--- config.mk ---
export PLATFORM = asap7
export DESIGN_NAME = thermometer_decoder_flat
export DESIGN_NICKNAME = d
export VERILOG_FILES = /design/src/rtl/tdc_pkg.sv /design/src/rtl/thermometer_decoder_if.sv /design/src/rtl/thermo_expand.sv /design/src/rtl/thermometer_decoder.sv /design/src/flat_wrapper.sv
export SDC_FILE = /design/constraint.sdc
export NUM_CORES = 1
export LEC_CHECK = 0
export BUFFER_PORTS_ARGS = -buffer_cell BUFx4_ASAP7_75t_R
export CAP_MARGIN = 20
export CORE_MARGIN = 0.75
export CORE_UTILIZATION = 56
export CORNER = TC
export CTS_CLUSTER_SIZE = 12
export DETAILED_ROUTE_END_ITERATION = 7
export GPL_ROUTABILITY_DRIVEN = 1
export GPL_TIMING_DRIVEN = 0
export PLACE_DENSITY_LB_ADDON = 0.3
export SLEW_MARGIN = 40
export SYNTH_ARGS = -nofsm -noshare
export SYNTH_HDL_FRONTEND = slang
export SYNTH_SLANG_ARGS = --single-unit
--- constraint.sdc ---
# times in ps, capacitances in fF
create_clock -name clk -period 420 [get_ports clk]
set_input_delay 84 -clock clk [delete_from_list [all_inputs] [get_ports clk]]
set_output_delay 84 -clock clk [all_outputs]
set_load 5 [all_outputs]
--- src/rtl/tdc_pkg.sv ---
// Shared TDC datapath constants and types.
// Used by the thermometer decoder and encoder.
package tdc_pkg;

  localparam int BIN_WIDTH    = 5;
  localparam int THERMO_WIDTH = 32;
  localparam int DWELL_WIDTH  = 8;

  typedef enum logic [1:0] {
    IDLE  = 2'b00,
    EMIT  = 2'b01,
    DWELL = 2'b10
  } sweep_state_t;

endpackage

--- src/rtl/thermometer_decoder_if.sv ---
// Direct-code input stream and thermometer output stream.
// The decoder takes the slave side.
interface thermometer_decoder_if #(
  parameter int BIN_WIDTH    = tdc_pkg::BIN_WIDTH,
  parameter int THERMO_WIDTH = tdc_pkg::THERMO_WIDTH
);

  logic                    in_valid;
  logic                    in_ready;
  logic [BIN_WIDTH-1:0]    in_bin;
  logic                    out_valid;
  logic                    out_ready;
  logic [THERMO_WIDTH-1:0] out_thermo;
  logic [BIN_WIDTH-1:0]    out_bin;

  modport master (
    output in_valid,
    output in_bin,
    output out_ready,
    input  in_ready,
    input  out_valid,
    input  out_thermo,
    input  out_bin
  );

  modport slave (
    input  in_valid,
    input  in_bin,
    input  out_ready,
    output in_ready,
    output out_valid,
    output out_thermo,
    output out_bin
  );

endinterface

--- src/rtl/thermo_expand.sv ---
// Combinational binary code to thermometer word.
// Bit i is set when i is below the code.
module thermo_expand #(
  parameter int BIN_WIDTH    = 5,
  parameter int THERMO_WIDTH = 32
) (
  input  logic [BIN_WIDTH-1:0]    code,
  output logic [THERMO_WIDTH-1:0] thermo
);

  always_comb begin
    thermo = '0;
    for (int i = 0; i < THERMO_WIDTH; i++) begin
      thermo[i] = (i < int'(code));
    end
  end

endmodule

--- src/rtl/thermometer_decoder.sv ---
// Registered binary-to-thermometer decoder with
// a built-in ramp sequencer for TDC test patterns.
module thermometer_decoder #(
  parameter int BIN_WIDTH    = 5,
  parameter int THERMO_WIDTH = 32,
  parameter int DWELL_WIDTH  = 8
) (
  input  logic                   clk,
  input  logic                   rst_n,
  thermometer_decoder_if.slave   bus,
  input  logic                   sweep_start,
  input  logic                   sweep_abort,
  input  logic [BIN_WIDTH-1:0]   sweep_lo,
  input  logic [BIN_WIDTH-1:0]   sweep_hi,
  input  logic [DWELL_WIDTH-1:0] sweep_dwell,
  output logic                   busy,
  output logic                   sweep_done
);

  import tdc_pkg::*;

  sweep_state_t state;
  sweep_state_t state_nx;

  logic [BIN_WIDTH-1:0]    cur;
  logic [BIN_WIDTH-1:0]    cur_nx;
  logic [BIN_WIDTH-1:0]    hi_q;
  logic [BIN_WIDTH-1:0]    load_bin;
  logic [BIN_WIDTH-1:0]    bin_q;
  logic [DWELL_WIDTH-1:0]  dcnt;
  logic [DWELL_WIDTH-1:0]  dcnt_nx;
  logic [DWELL_WIDTH-1:0]  dwell_q;
  logic [THERMO_WIDTH-1:0] load_thermo;
  logic [THERMO_WIDTH-1:0] thermo_q;

  logic valid_q;
  logic done_q;
  logic done_nx;
  logic rdy_en;
  logic rdy;
  logic free;
  logic load;
  logic latch;
  logic step;

  assign free = !valid_q || bus.out_ready;

  thermo_expand #(
    .BIN_WIDTH    (BIN_WIDTH),
    .THERMO_WIDTH (THERMO_WIDTH)
  ) u_expand (
    .code   (load_bin),
    .thermo (load_thermo)
  );

  always_comb begin
    state_nx = state;
    cur_nx   = cur;
    dcnt_nx  = dcnt;
    done_nx  = 1'b0;
    rdy      = 1'b0;
    load     = 1'b0;
    load_bin = cur;
    latch    = 1'b0;
    step     = 1'b0;
    unique case (state)
      IDLE: begin
        if (sweep_start) begin
          latch    = 1'b1;
          cur_nx   = sweep_lo;
          state_nx = EMIT;
        end else begin
          rdy      = rdy_en && free;
          load     = rdy && bus.in_valid;
          load_bin = bus.in_bin;
        end
      end
      EMIT: begin
        if (sweep_abort) begin
          state_nx = IDLE;
          done_nx  = 1'b1;
        end else if (free) begin
          load    = 1'b1;
          dcnt_nx = dwell_q;
          if (dwell_q == '0) begin
            step = 1'b1;
          end else begin
            state_nx = DWELL;
          end
        end
      end
      DWELL: begin
        if (sweep_abort) begin
          state_nx = IDLE;
          done_nx  = 1'b1;
        end else if (dcnt == '0) begin
          step = 1'b1;
        end else begin
          dcnt_nx = dcnt - DWELL_WIDTH'(1);
        end
      end
      default: state_nx = IDLE;
    endcase
    // ">=" also ends a ramp whose lo exceeds hi
    if (step) begin
      if (cur >= hi_q) begin
        state_nx = IDLE;
        done_nx  = 1'b1;
      end else begin
        cur_nx   = cur + BIN_WIDTH'(1);
        state_nx = EMIT;
      end
    end
  end

  always_ff @(posedge clk or negedge rst_n) begin
    if (!rst_n) begin
      state   <= IDLE;
      cur     <= '0;
      dcnt    <= '0;
      hi_q    <= '0;
      dwell_q <= '0;
      done_q  <= 1'b0;
      rdy_en  <= 1'b0;
    end else begin
      state  <= state_nx;
      cur    <= cur_nx;
      dcnt   <= dcnt_nx;
      done_q <= done_nx;
      rdy_en <= 1'b1;
      if (latch) begin
        hi_q    <= sweep_hi;
        dwell_q <= sweep_dwell;
      end
    end
  end

  always_ff @(posedge clk or negedge rst_n) begin
    if (!rst_n) begin
      valid_q  <= 1'b0;
      thermo_q <= '0;
      bin_q    <= '0;
    end else if (load) begin
      valid_q  <= 1'b1;
      thermo_q <= load_thermo;
      bin_q    <= load_bin;
    end else if (bus.out_ready) begin
      valid_q  <= 1'b0;
    end
  end

  assign bus.in_ready   = rdy;
  assign bus.out_valid  = valid_q;
  assign bus.out_thermo = thermo_q;
  assign bus.out_bin    = bin_q;
  assign busy           = (state != IDLE);
  assign sweep_done     = done_q;

endmodule

--- src/flat_wrapper.sv ---
// flat-port wrapper written by rule: the top's interface ports become plain ports
module thermometer_decoder_flat import tdc_pkg::*;
#(
  parameter int BIN_WIDTH    = 5,
  parameter int THERMO_WIDTH = 32,
  parameter int DWELL_WIDTH  = 8
)
  (clk, rst_n, sweep_start, sweep_abort, sweep_lo, sweep_hi, sweep_dwell, busy, sweep_done, bus_in_valid, bus_in_bin, bus_out_ready, bus_in_ready, bus_out_valid, bus_out_thermo, bus_out_bin);
  thermometer_decoder_if #(.BIN_WIDTH(BIN_WIDTH), .THERMO_WIDTH(THERMO_WIDTH)) bus_i ();
  input  logic clk;
  input  logic rst_n;
  input  logic sweep_start;
  input  logic sweep_abort;
  input  logic [BIN_WIDTH-1:0] sweep_lo;
  input  logic [BIN_WIDTH-1:0] sweep_hi;
  input  logic [DWELL_WIDTH-1:0] sweep_dwell;
  output logic busy;
  output logic sweep_done;
  input wire logic [$bits(bus_i.in_valid)-1:0] bus_in_valid;
  input wire logic [$bits(bus_i.in_bin)-1:0] bus_in_bin;
  input wire logic [$bits(bus_i.out_ready)-1:0] bus_out_ready;
  output wire logic [$bits(bus_i.in_ready)-1:0] bus_in_ready;
  output wire logic [$bits(bus_i.out_valid)-1:0] bus_out_valid;
  output wire logic [$bits(bus_i.out_thermo)-1:0] bus_out_thermo;
  output wire logic [$bits(bus_i.out_bin)-1:0] bus_out_bin;
  assign bus_i.in_valid = bus_in_valid;
  assign bus_i.in_bin = bus_in_bin;
  assign bus_i.out_ready = bus_out_ready;
  assign bus_in_ready = bus_i.in_ready;
  assign bus_out_valid = bus_i.out_valid;
  assign bus_out_thermo = bus_i.out_thermo;
  assign bus_out_bin = bus_i.out_bin;
  thermometer_decoder #(.BIN_WIDTH(BIN_WIDTH), .THERMO_WIDTH(THERMO_WIDTH), .DWELL_WIDTH(DWELL_WIDTH)) u_core (.clk(clk), .rst_n(rst_n), .bus(bus_i), .sweep_start(sweep_start), .sweep_abort(sweep_abort), .sweep_lo(sweep_lo), .sweep_hi(sweep_hi), .sweep_dwell(sweep_dwell), .busy(busy), .sweep_done(sweep_done));
endmodule
; ---- After elaboration in Yosys (flattened, before gate mapping)
; Cells that the tools add are included.
[word_totals]
ff_bits = 67
memories = 0
elab_cells = 106
inputBits = 29
latchBits = 0
mem_bits_ro = 0
out_inout_bits = 41
mem_bits_rw = 0
[classes]
bitwise_logic = 0
n_shift = 0
muxes = 39
add_sub_neg = 2
n_reduce_logical = 13
eq_ne = 10
n_lt_le_gt_ge = 32
div_mod_pow = 0
mul = 0
[ops]
columns = cell, n
row1 = $lt A5 B5 Y1 const A, 15
row2 = $lt A4 B5 Y1 const A, 8
row3 = $mux W8, 4
row4 = $mux W5, 6
row5 = $lt A3 B5 Y1 const A, 4
row6 = $mux W1, 19
row7 = $logic_not A8 Y1, 2
row8 = $pmux W8 S2, 1
row9 = $mux W2, 6
row10 = $lt A1 B5 Y1 const A, 2
row11 = $lt A2 B5 Y1 const A, 2
row12 = $sub A8 B1 Y8 const B, 1
row13 = $ne A2 B2 Y1 const B, 3
row14 = $ne A3 B2 Y1 const B, 2
row15 = $pmux W2 S3, 1
row16 = $reduce_bool A2 Y1, 3
row17 = $add A5 B1 Y5 const B, 1
row18 = $ge A5 B5 Y1, 1
row19 = $reduce_and A5 Y1, 1
row20 = $ne A4 B2 Y1 const B, 1
row21 = $ne A4 B3 Y1 const B, 1
row22 = $pmux W1 S2, 2
row23 = $reduce_and A4 Y1, 1
row24 = $eq A2 B1 Y1 const B, 1
row25 = 7 further kinds, 8

; ---- Depth between registers and ports, before layout
; Gate-level depths: netlist (run 1).
[logic_depth]
word_depth = 7
depth_mapped = 9

; ---- By module
; From an unflattened synthesis (run 1), not the netlist that was laid out.
[unflattened]
cells_unflattened = 400
area_unflattened_um2 = 54.427
[modules_own_cells]
columns = module, cells_each, area_each_um2, instances
row1 = thermometer_decoder, 352, 49.907, 1
row2 = thermo_expand, 48, 4.520, 1

; ---- Worst setup path after synthesis (run 1)
; Ideal clock, no wire load.
[synth_path]
path_type = in2reg
startpoint = in sweep_start
endpoint = reg u_core.thermo_q[27], in the netlist u_core.bus.out_thermo[27]
arrival_time_ps = 288.4
path_stages = 8
path_slack_ps = 103.1
setup_time_ps = 28.6
path_buffers = 3
path_cell_list = BUFx2 > NOR2x2 > AND3x1 > BUFx6f > AOI21x1 > OR3x1 > BUFx3 > OAI22x1
[synth_via]
elab_chain_len = 3
[synth_lines]
columns = item, line
row1 = start: declaration, flat_wrapper.sv:12  ; input logic sweep_start;
row2 = $mux W5, thermometer_decoder.sv:68  ; if (sweep_start) begin
row3 = $mux W5, thermometer_decoder.sv:66  ; unique case (state)
row4 = $lt A5 B5 Y1, thermo_expand.sv:14  ; thermo[i] = (i < int'(code));
row5 = end signal: assignment, thermometer_decoder.sv:145  ; thermo_q <= load_thermo;
row6 = end: declaration, thermometer_decoder.sv:34  ; logic [THERMO_WIDTH-1:0] thermo_q;
; Parallel ways exist; a longest one is shown, timed or not.
; A chain may end at the register's enable or synchronous reset.

; ---- Worst setup path in the final report (run 1)
[layout_path]
startpoint = reg u_core.state[1]
endpoint = out bus_in_ready
[layout_via]
elab_chain_len = 2
[layout_lines]
columns = item, line
row1 = start: declaration, thermometer_decoder.sv:22  ; sweep_state_t state;
row2 = start signal: assignment, thermometer_decoder.sv:126  ; state <= state_nx;
row3 = $logic_not A2 Y1, thermometer_decoder.sv:66
row4 = $mux W1, thermometer_decoder.sv:66
row5 = end: declaration, flat_wrapper.sv:22  ; output wire logic [$bits(bus_i.in_ready)-1:0] bus_in_ready;
; Every way passes these cells.

==> results of run 1 <==
sequential cells by signal (all words and copies together), names as in the netlist:
signal                 cells
u_core.sweep_done          1
u_core.state               2
u_core.dcnt                8
u_core.bus.out_bin         4
u_core.cur                 5
u_core.bus.out_thermo     31
u_core.bus.out_valid       1
u_core.rdy_en              1
u_core.hi_q                5
u_core.dwell_q             8
cells in the mapped netlist, types with 11 or more instances:
master | instances | area [um^2]
OA211x2 | 12 | 1.400
BUFx2 | 11 | 0.8019
OAI22x1 | 12 | 1.750
AO21x1 | 34 | 2.974
OA21x2 | 15 | 1.531
NOR2x1 | 16 | 1.400
DFFASRHQNx1 | 66 | 25.02
AND3x1 | 12 | 1.050
OR3x1 | 15 | 1.312
AOI21x1 | 16 | 1.866
NAND2x1 | 13 | 1.137
INVx1 | 56 | 2.449
path summary, 6_finish.rpt:
| check | slack [ps] | startpoint | end | cells after the start |
|---|---|---|---|---|
| hold / removal | 36 | sweep_abort | u_core.state[1]$_DFFE_PN0P_ | 2 |
| min in group asynchronous | 44 | rst_n | u_core.dwell_q[0]$_DFFE_PN0P_ | 1 |
| setup / recovery | 51 | u_core.state[1]$_DFFE_PN0P_ | bus_in_ready | 6 |
| max in group asynchronous | 331 | rst_n | u_core.bus.out_thermo[0]$_DFFE_PN0P_ | 1 |
| hold reg to reg | 55 | u_core.dcnt[3]$_DFFE_PN0P_ | u_core.dcnt[3]$_DFFE_PN0P_ | 1 |
| setup reg to reg | 101 | u_core.state[0]$_DFFE_PN0P_ | u_core.bus.out_thermo[27]$_DFFE_PN0P_ | 9 |
final cells by class:
class / count / share of cell area [%]
plain buffers: 21 / 3.087
tie cells: 68 / 4.597
multi-input cells: 206 / 33.75
well taps: 70 / 3.155
repair buffers: 67 / 10.57
clock buffers: 13 / 2.028
inverters: 56 / 3.785
clock inverters: 3 / 0.3605
flip-flops and latches: 66 / 38.67
metrics by stage:
stage / instance area [um^2] / total power (uW) / utilization (%) / setup WS, ps / instances
CTS: 64.71 / 1101 / 71.64 / 51.18 / 570
floorplan: 54.28 / 842.4 / - / 103.1 / 417
global route: 64.71 / 1140 / 71.64 / 41.10 / 570
finish: 64.71 / 1102 / 71.64 / 51.42 / 570
detailed placement: 63.16 / 985.0 / 69.93 / 88.90 / 554
global placement: 63.16 / 974.7 / 69.93 / 90.08 / 554
kinds of logic (layout without fill, tap and decap cells):
kind of cell    after synthesis  count (layout)  synth area share (%)
buf+inv                      77             160                 8.652
compound gates              119             119                 26.61
flops                        66              66                 48.68
other cells                   2              68                0.1702
xor+xnor                      2               2                0.6241
simple gates                 85              85                 15.26
per-layer routing:
| layer | vias up | share of wire [%] | track usage (%) |
|---|---|---|---|
| M2 | 2082 | 37 | 24.74 |
| M5 | 0 | 2.8 | 3.008 |
| M7 | - | 0 | 0 |
| M6 | 0 | 0 | 0 |
| M1 | 1415 | - | - |
| M3 | 254 | 51 | 20.18 |
| M4 | 39 | 10 | 2.794 |
power groups by stage:
| stage | clock, uW | sequential (uW) | combinational, uW |
|---|---|---|---|
| finish | 122 | 367 | 613 |
| global route | 129 | 372 | 639 |
| global placement | 0 | 371 | 604 |
| CTS | 122 | 366 | 613 |
| floorplan | 0 | 362 | 480 |
| detailed placement | 0 | 373 | 612 |
==> key figures, run 1 <==
Yosys
  • Synthesized instance count: 351
  • Asr flop ratio synth: 100.0%
  • Syn Area/Cell: 0.1464 um^2
  • Main synth FF type: DFFASRHQNx1
  • Flops & latches, synth: 66
  • Synth unique cells: 35
  • Yosys Warn Count: 1
  • Seq/Total Area, Yosys: 48.68%
  • Mapped Area: 51.40 um^2

Placed design
  • IO buf count: 67
  • RD Place Congestion: 0.5530
  • HPWL after DPL: 755.2 um

CTS
  • Setup bufs post-CTS: 0
  • Hold-fix buffers, CTS: 0
  • CTS Buf Count: 9
  • CTS root buffer: BUFx2
  • CTS resizes: 0
  • Skew-Pair Late Insertion Delay: 63 ps
  • CTS Sinks: 66
  • Clock Tree Buf Depth: 2
  • H-tree Lvls: 3
  • CTS tree: done
  • Clk slew on worst S/H paths: 33 ps

Timing
  • Final Hold Fails: 0
  • Setup Skew: 6.322 ps
  • Hold_ws: 35.75 ps
  • F_max: 2.713 GHz
  • TNS Setup: 0 ps
  • Fin crit period: 368.6 ps
  • Final period utilization: 87.76%
  • Worst slew pin tran: 156.0 ps
  • Slew Limit Fails: 0
  • RSZ-0062 raised after global routing: no
  • Rel. slew slack: 51.27%
  • # setup viols final: 0

Worst hold path
  • HP Class: in -> reg

Drt
  • Starting DRT DRC Count: 124
  • Routed vias: 3790
  • WL final: 983 um
  • M2 wire length: 360 um
  • TritonRoute pass-1 iters: 3
  • DRC: 0
  • Final antenna-violating net count: 0
  • Drt wl/cell: 1.725 um
  • M3 wire len: 497 um
  • Post-DR vias/cell: 6.649
  • M4 wire len: 98 um

Pwr
  • Net Switching: 479.7 uW
  • Clock Power Share: 11.0%
  • Comb power frac: 55.7%
  • P_int: 622.1 uW
  • Maximum vdd drop: 5383 uV
  • Flop pwr share: 33.3%
  • LEAKAGE: 0.04669 uW
  • Sw Share: 43.54%
  • Pwr per Cell Area: 17030 nW/um^2

Critical path
  • Type of origin of the critical path: flip-flop
  • CP cell instances: BUFx6f -> NAND2x2 -> NOR2x2 -> AND3x1 -> BUFx6f -> BUFx4
  • Worst Path Max Fanout: 10
  • Worst setup EP type: output pin
  • CP most frequent cell: BUFx6f
  • Crit path required time: 336 ps
  • Slowest cell delay on critical path: 65 ps
  • Type of the worst setup path: reg -> out
  • Crit path buffers/inverters: 3
  • Max stage delay cell, worst path: DFFASRHQNx1
  • Worst path top cell family by delay: simple AND/OR/NAND/NOR gates
  • Data arrival, critical path: 285 ps

Die
  • Starting Density: 56.90%
  • Core area: 90.32 um^2
  • Rows: 35
  • Ports: 70
  • Die ar.: 122.7 um^2
  • Die width: 11.08 um
  • Vert. Die Dim: 11.08 um

Layout
  • Most frequent cells in the layout: BUFx4 (67), TIEHIx1 (67), DFFASRHQNx1 (66)
  • Layout net count: 524
  • P&R area growth vs syn: 25.90%
  • Multi-input logic area: 21.84 um^2
  • Proportion of layout cells with a drive suffix above 1: 31.20%
  • N_diodes: 0
  • FF+latch area: 25.02 um^2
  • # fillers: 487

GRT
  • Pin count of the biggest net entering global routing: 67
  • Total track usage: 10.30%
  • Vias in the first global route: 3532
  • First-pass GRT wire length: 1.664 mm
  • GRT overflow: 0

Status
  • Status: finished clean

Job
  • Max cap viols: 0
No activity file was read; power rests on OpenSTA's default activity.
==> run 2: changes to the inputs <==
GPL_TIMING_DRIVEN = not set   (was 0)
==> run 2 against run 1 <==
Cell count down 2.8%. Utilization fell by 1.9 points. Die area unchanged. Critical endpoint unchanged.
==> key figures, run 2 (synthesis results as in run 1) <==
Drt
  • Routed vias: 3644
  • Final antenna-violating net count: 0
  • DRC: 0
  • Starting DRT DRC Count: 144
  • Post-DR vias/cell: 6.578
  • Drt wl/cell: 1.724 um
  • WL final: 955 um
  • TritonRoute pass-1 iters: 4

Layout
  • Proportion of layout cells with a drive suffix above 1: 28.93%
  • # fillers: 479
  • Utilization after layout: 69.70%
  • Layout net count: 508
  • N_diodes: 0
  • Final instance area: 62.96 um^2
  • Most frequent cells in the layout: BUFx4 (68), TIEHIx1 (67), DFFASRHQNx1 (66)
  • P&R area growth vs syn: 22.50%
  • Commonest non-fill, non-tap cell in the layout: BUFx4
  • Cell Count, Final, Fillers Out: 554
  • Max reg flops: 31

Timing
  • TNS Setup: 0 ps
  • Setup Skew: 5.907 ps
  • F_max: 2.619 GHz
  • Final Hold Fails: 0
  • RSZ-0062 raised after global routing: no
  • Rel. slew slack: 40.86%
  • Slew Limit Fails: 0
  • Worst slew pin tran: 189.3 ps
  • Final period utilization: 90.92%
  • Hold_ws: 34.26 ps
  • # setup viols final: 0
  • Fin crit period: 381.9 ps

Pwr
  • LEAKAGE: 0.04380 uW
  • Sw Share: 44.79%
  • Comb power frac: 54.6%
  • Net Switching: 474.8 uW
  • Clock Power Share: 10.2%
  • P_int: 585.2 uW
  • Maximum vdd drop: 4860 uV
  • Pwr per Cell Area: 16840 nW/um^2
  • Flop pwr share: 35.2%

Die
  • Vert. Die Dim: 11.08 um
  • Starting Density: 56.90%
  • Die width: 11.08 um
  • Ports: 70
  • Die ar.: 122.7 um^2
  • Rows: 35
  • Core area: 90.32 um^2

CTS
  • CTS root buffer: BUFx2
  • H-tree Lvls: 3
  • CTS tree: done
  • Skew-Pair Late Insertion Delay: 64 ps
  • CTS Buf Count: 9
  • Setup bufs post-CTS: 0
  • CTS Sinks: 66
  • Clk slew on worst S/H paths: 36 ps
  • Clock Tree Buf Depth: 2
  • CTS resizes: 0
  • Hold-fix buffers, CTS: 0

Critical path
  • Reg2reg end: u_core.bus.out_bin[1]$_DFFE_PN0P_
  • Worst setup EP type: output pin
  • Type of the worst setup path: reg -> out
  • Reg-to-reg startpoint: u_core.state[1]$_DFFE_PN0P_
  • Data arrival, critical path: 298 ps
  • Worst Reg-to-Reg Cells: 7
  • Crit path required time: 336 ps
  • Reg-to-reg slack, setup: 73 ps
  • Type of origin of the critical path: flip-flop
  • Worst Path Max Fanout: 10

GRT
  • Vias in the first global route: 3362
  • GRT overflow: 0
  • Pin count of the biggest net entering global routing: 67
  • First-pass GRT wire length: 1.593 mm
  • Total track usage: 9.955%

Placed design
  • IO buf count: 68
  • Cells after DPL: 538
  • Area after DPL: 61.62 um^2
  • HPWL after DPL: 728.5 um
  • RD Place Congestion: 0.5498

Worst hold path
  • HP Class: in -> async

Job
  • Max cap viols: 0

Status
  • Status: finished clean
[run 2: metal layers]
layer | vias to the layer above | part of all wire, % | wire [um] | GRT usage, %
M7 | - | 0 | 0 | 0
M6 | 0 | 0 | 0 | 0
M5 | 0 | 2.4 | 23 | 2.495
M4 | 34 | 13 | 121 | 3.813
M3 | 259 | 50 | 478 | 19.04
M2 | 1968 | 35 | 330 | 23.85
M1 | 1383 | - | - | -
[run 2: worst max path at each step]
stage,from,to,cells after the start
6_report,u_core.state[1]$_DFFE_PN0P_,bus_in_ready,4
5_1_grt,u_core.state[1]$_DFFE_PN0P_,bus_in_ready,4
4_1_cts,u_core.state[1]$_DFFE_PN0P_,bus_in_ready,4
3_5_place_dp,bus_out_ready,u_core.cur[1]$_DFF_PN0_,7
3_3_place_gp,bus_out_ready,u_core.cur[1]$_DFF_PN0_,7
2_1_floorplan,sweep_start,u_core.bus.out_thermo[27]$_DFFE_PN0P_,8
[run 2: cell type report]
class / instances / area (um^2) / area share (%)
Multi-Input combinational cell: 206 / 21.84 / 34.69
Inverter: 56 / 2.449 / 3.891
Clock inverter: 6 / 0.4811 / 0.7642
Timing Repair Buffer: 72 / 7.290 / 11.58
Tap cell: 70 / 2.041 / 3.242
Clock buffer: 10 / 0.8602 / 1.366
Tie cell: 68 / 2.974 / 4.724
Sequential cell: 66 / 25.02 / 39.74
[run 2: stage by stage]
step	setup slack (ps)	total power, uW
finish	38.12	1060
global route	22.51	1098
CTS	37.94	1061
detailed placement	81.58	957.4
global placement	86.68	948.6
floorplan	103.1	842.4
[run 2: power groups by stage]
stage                     clock network, uW  registers [uW]  logic, uW
after detailed placement                  0             379        578
final                                   108             373        579
after CTS                               109             372        580
after global routing                    116             379        603
after global placement                    0             377        571
after floorplan                           0             362        480
[run 2: critical path, cell delays in order, from the launching register on]
cell	delay, ps
DFFASRHQNx1	92
NAND2x2	44
NOR2x2	32
AND3x1	30
BUFx4	34
==> run 3: changes to the inputs <==
GPL_TIMING_DRIVEN = 0   (was not set)
SYNTH_HIERARCHICAL = 1   (was not set)
SYNTH_MINIMUM_KEEP_SIZE = 0   (was not set)
==> run 3 against run 2 <==
Via count grew 9.1%. Sequential share of layout area shrank 1.9 points. Combinational power increased by 3.6%. Sequential power fell by 4%. Final area rose by 8.2%. Highest routed layer unchanged. Setup slack got worse by 11 ps. Synthesized area is 5.9% higher. Critical endpoint unchanged. Wire length grew 5.5%. Power rose by 2.2%.
==> key figures, run 3 <==
Timing
  • Final period utilization: 93.46%
  • Setup ws final: 27.46 ps
  • F_max: 2.547 GHz
  • Worst slew pin tran: 158.8 ps
  • Rel. slew slack: 50.37%
  • Final Hold Fails: 0
  • Slew Limit Fails: 0
  • Setup Skew: 6.799 ps
  • # setup viols final: 0
  • RSZ-0062 raised after global routing: no
  • TNS Setup: 0 ps
  • Fin crit period: 392.5 ps

Critical path
  • Reg-to-reg startpoint: u_core/state[1]$_DFFE_PN0P_
  • End of the critical path: bus_in_ready
  • Type of origin of the critical path: flip-flop
  • Reg2reg end: u_core/bus.out_thermo[0]$_DFFE_PN0P_
  • Data arrival, critical path: 309 ps
  • CP cell instances: NAND2x2 -> OR2x2 -> BUFx2 -> OR3x1 -> INVx1 -> BUFx4
  • CP Launch Point: u_core/state[1]$_DFFE_PN0P_
  • Worst setup EP type: output pin
  • Crit path required time: 336 ps
  • Worst Path Max Fanout: 9
  • Max stage delay cell, worst path: DFFASRHQNx1
  • Reg-to-reg slack, setup: 55 ps
  • Worst Reg-to-Reg Cells: 9
  • Type of the worst setup path: reg -> out
  • Slowest cell delay on critical path: 92 ps

Layout
  • # fillers: 514
  • Proportion of layout cells with a drive suffix above 1: 33.27%
  • Final instance area: 68.12 um^2
  • Layout net count: 577
  • Most frequent cells in the layout: AO21x1 (73), BUFx4 (69), TIEHIx1 (69)
  • Commonest non-fill, non-tap cell in the layout: AO21x1
  • P&R area growth vs syn: 25.15%
  • N_diodes: 0
  • Max reg flops: 32

Drt
  • Post-DR vias/cell: 6.362
  • Final antenna-violating net count: 0
  • Routed vias: 3976
  • Starting DRT DRC Count: 130
  • TritonRoute pass-1 iters: 3
  • DRC: 0
  • Drt wl/cell: 1.613 um
  • WL final: 1.008 mm

CTS
  • CTS root buffer: BUFx2
  • CTS resizes: 0
  • H-tree Lvls: 3
  • Hold-fix buffers, CTS: 0
  • CTS tree: done
  • CTS Sinks: 68
  • Skew-Pair Late Insertion Delay: 65 ps
  • CTS Buf Count: 9
  • Setup bufs post-CTS: 0
  • Clock Tree Buf Depth: 2
  • Clk slew on worst S/H paths: 35 ps

Placed design
  • IO buf count: 69
  • HPWL after DPL: 774.2 um
  • Pre-CTS setup slack: 65.93 ps
  • RD Place Congestion: 0.5784
  • Area after DPL: 66.54 um^2

Yosys
  • Mapped Area: 54.43 um^2
  • Synthesized instance count: 400
  • Leading area contributor after synthesis: DFFASRHQNx1
  • Syn Area/Cell: 0.1361 um^2
  • Synth top area share: 47.36%
  • Main synth FF type: DFFASRHQNx1
  • Seq/Total Area, Yosys: 47.36%
  • Synth unique cells: 35
  • Asr flop ratio synth: 100.0%
  • Largest cells by area after synthesis: DFFASRHQNx1 (47%), AO21x1 (12%), AND3x1 (6.4%), INVx1 (4.7%), AND2x2 (3.7%)
  • Post-synth top cells: AO21x1 (73), DFFASRHQNx1 (68), INVx1 (58)
  • Top-count cell post-synth: AO21x1
  • Flops & latches, synth: 68
  • Yosys Warn Count: 34

Die
  • Starting Density: 56.97%
  • Die ar.: 129.0 um^2
  • Rows: 36
  • Core area: 95.53 um^2
  • Vert. Die Dim: 11.36 um
  • Die width: 11.36 um
  • Ports: 70

Pwr
  • LEAKAGE: 0.04828 uW
  • Maximum vdd drop: 6006 uV
  • Pwr per Cell Area: 15900 nW/um^2

Status
  • Status: finished clean

GRT
  • First-pass GRT wire length: 1.667 mm
  • GRT overflow: 0
  • Vias in the first global route: 3824
  • Pin count of the biggest net entering global routing: 69
  • Total track usage: 10.11%

Job
  • Max cap viols: 0

Worst hold path
  • HP Class: in -> reg
## run 3: cell types whose count changed after synthesis, moves of 8 or more
cell | previous run | this run
BUFx2 | 11 | 20
AND2x2 | 7 | 23
AOI21x1 | 16 | 5
AO21x1 | 34 | 73
AND3x1 | 12 | 40
OR3x1 | 15 | 7
## run 3: report_power, final
group          leakage, uW  total, uW  switching, uW  internal (uW)
logic               0.0347        600            313            287
clock network      0.00183        126           73.4           52.2
registers           0.0118        357           51.9            305
total               0.0483       1080            438            645
## run 3: logic make-up (layout without fill, tap and decap cells)
kind of cell | count (synthesis) | in the layout | share of synthesized area, %
AOI/OAI and AO/OA | 124 | 124 | 22.93
xor gates and xnor gates | 1 | 1 | 0.2947
buffers and inverters | 84 | 169 | 8.733
DFF | 68 | 68 | 47.36
other | 2 | 70 | 0.1607
and+or+nand+nor | 121 | 121 | 20.52
## run 3: cell type report
cell class	count	area (um^2)	share of cell area (%)
flip-flops and latches	68	25.78	37.84
multi-input cells	246	23.81	34.95
repair buffers	69	7.042	10.34
tie cells	70	3.062	4.495
inverters	58	2.537	3.724
plain buffers	26	2.216	3.253
well taps	72	2.100	3.082
clock buffers	12	1.210	1.777
clock inverters	4	0.3645	0.5351
## run 3: worst max-delay path: cells and delay by family (launching register included)
family,cells,cell delay [ps]
AND/OR/NAND/NOR,3,84
buffers and inverters,3,68
flip-flops,1,92
## run 3: how the worst min path moves through the flow
stage	start	to	slack [ps]	depth (start not counted)
floorplan	u_core/dcnt[6]$_DFFE_PN0P_	u_core/dcnt[6]$_DFFE_PN0P_	55	1
global placement	u_core/dcnt[6]$_DFFE_PN0P_	u_core/dcnt[6]$_DFFE_PN0P_	58	1
detailed placement	u_core/dcnt[6]$_DFFE_PN0P_	u_core/dcnt[6]$_DFFE_PN0P_	58	1
CTS	sweep_abort	u_core/state[1]$_DFFE_PN0P_	33	2
global route	sweep_abort	u_core/state[1]$_DFFE_PN0P_	32	2
finish	sweep_abort	u_core/state[1]$_DFFE_PN0P_	34	2
## run 3: routing by layer
| layer | GRT usage [%] | wire length [um] |
|---|---|---|
| M2 | 21.29 | 350 |
| M3 | 22.63 | 546 |
| M4 | 2.301 | 81 |
| M5 | 2.785 | 30 |
| M6 | 0 | 0 |
| M7 | 0 | 0 |
## run 3: metrics by stage
stage | total power [uW] | utilization (%) | hold WS, ps | std cells
after floorplan | 816.0 | - | 54.86 | 468
after global placement | 954.8 | 69.66 | 57.70 | 609
after detailed placement | 962.9 | 69.66 | 58.12 | 609
after CTS | 1084 | 71.31 | 33.22 | 625
after global routing | 1119 | 71.31 | 31.65 | 625
final | 1083 | 71.31 | 34.00 | 625
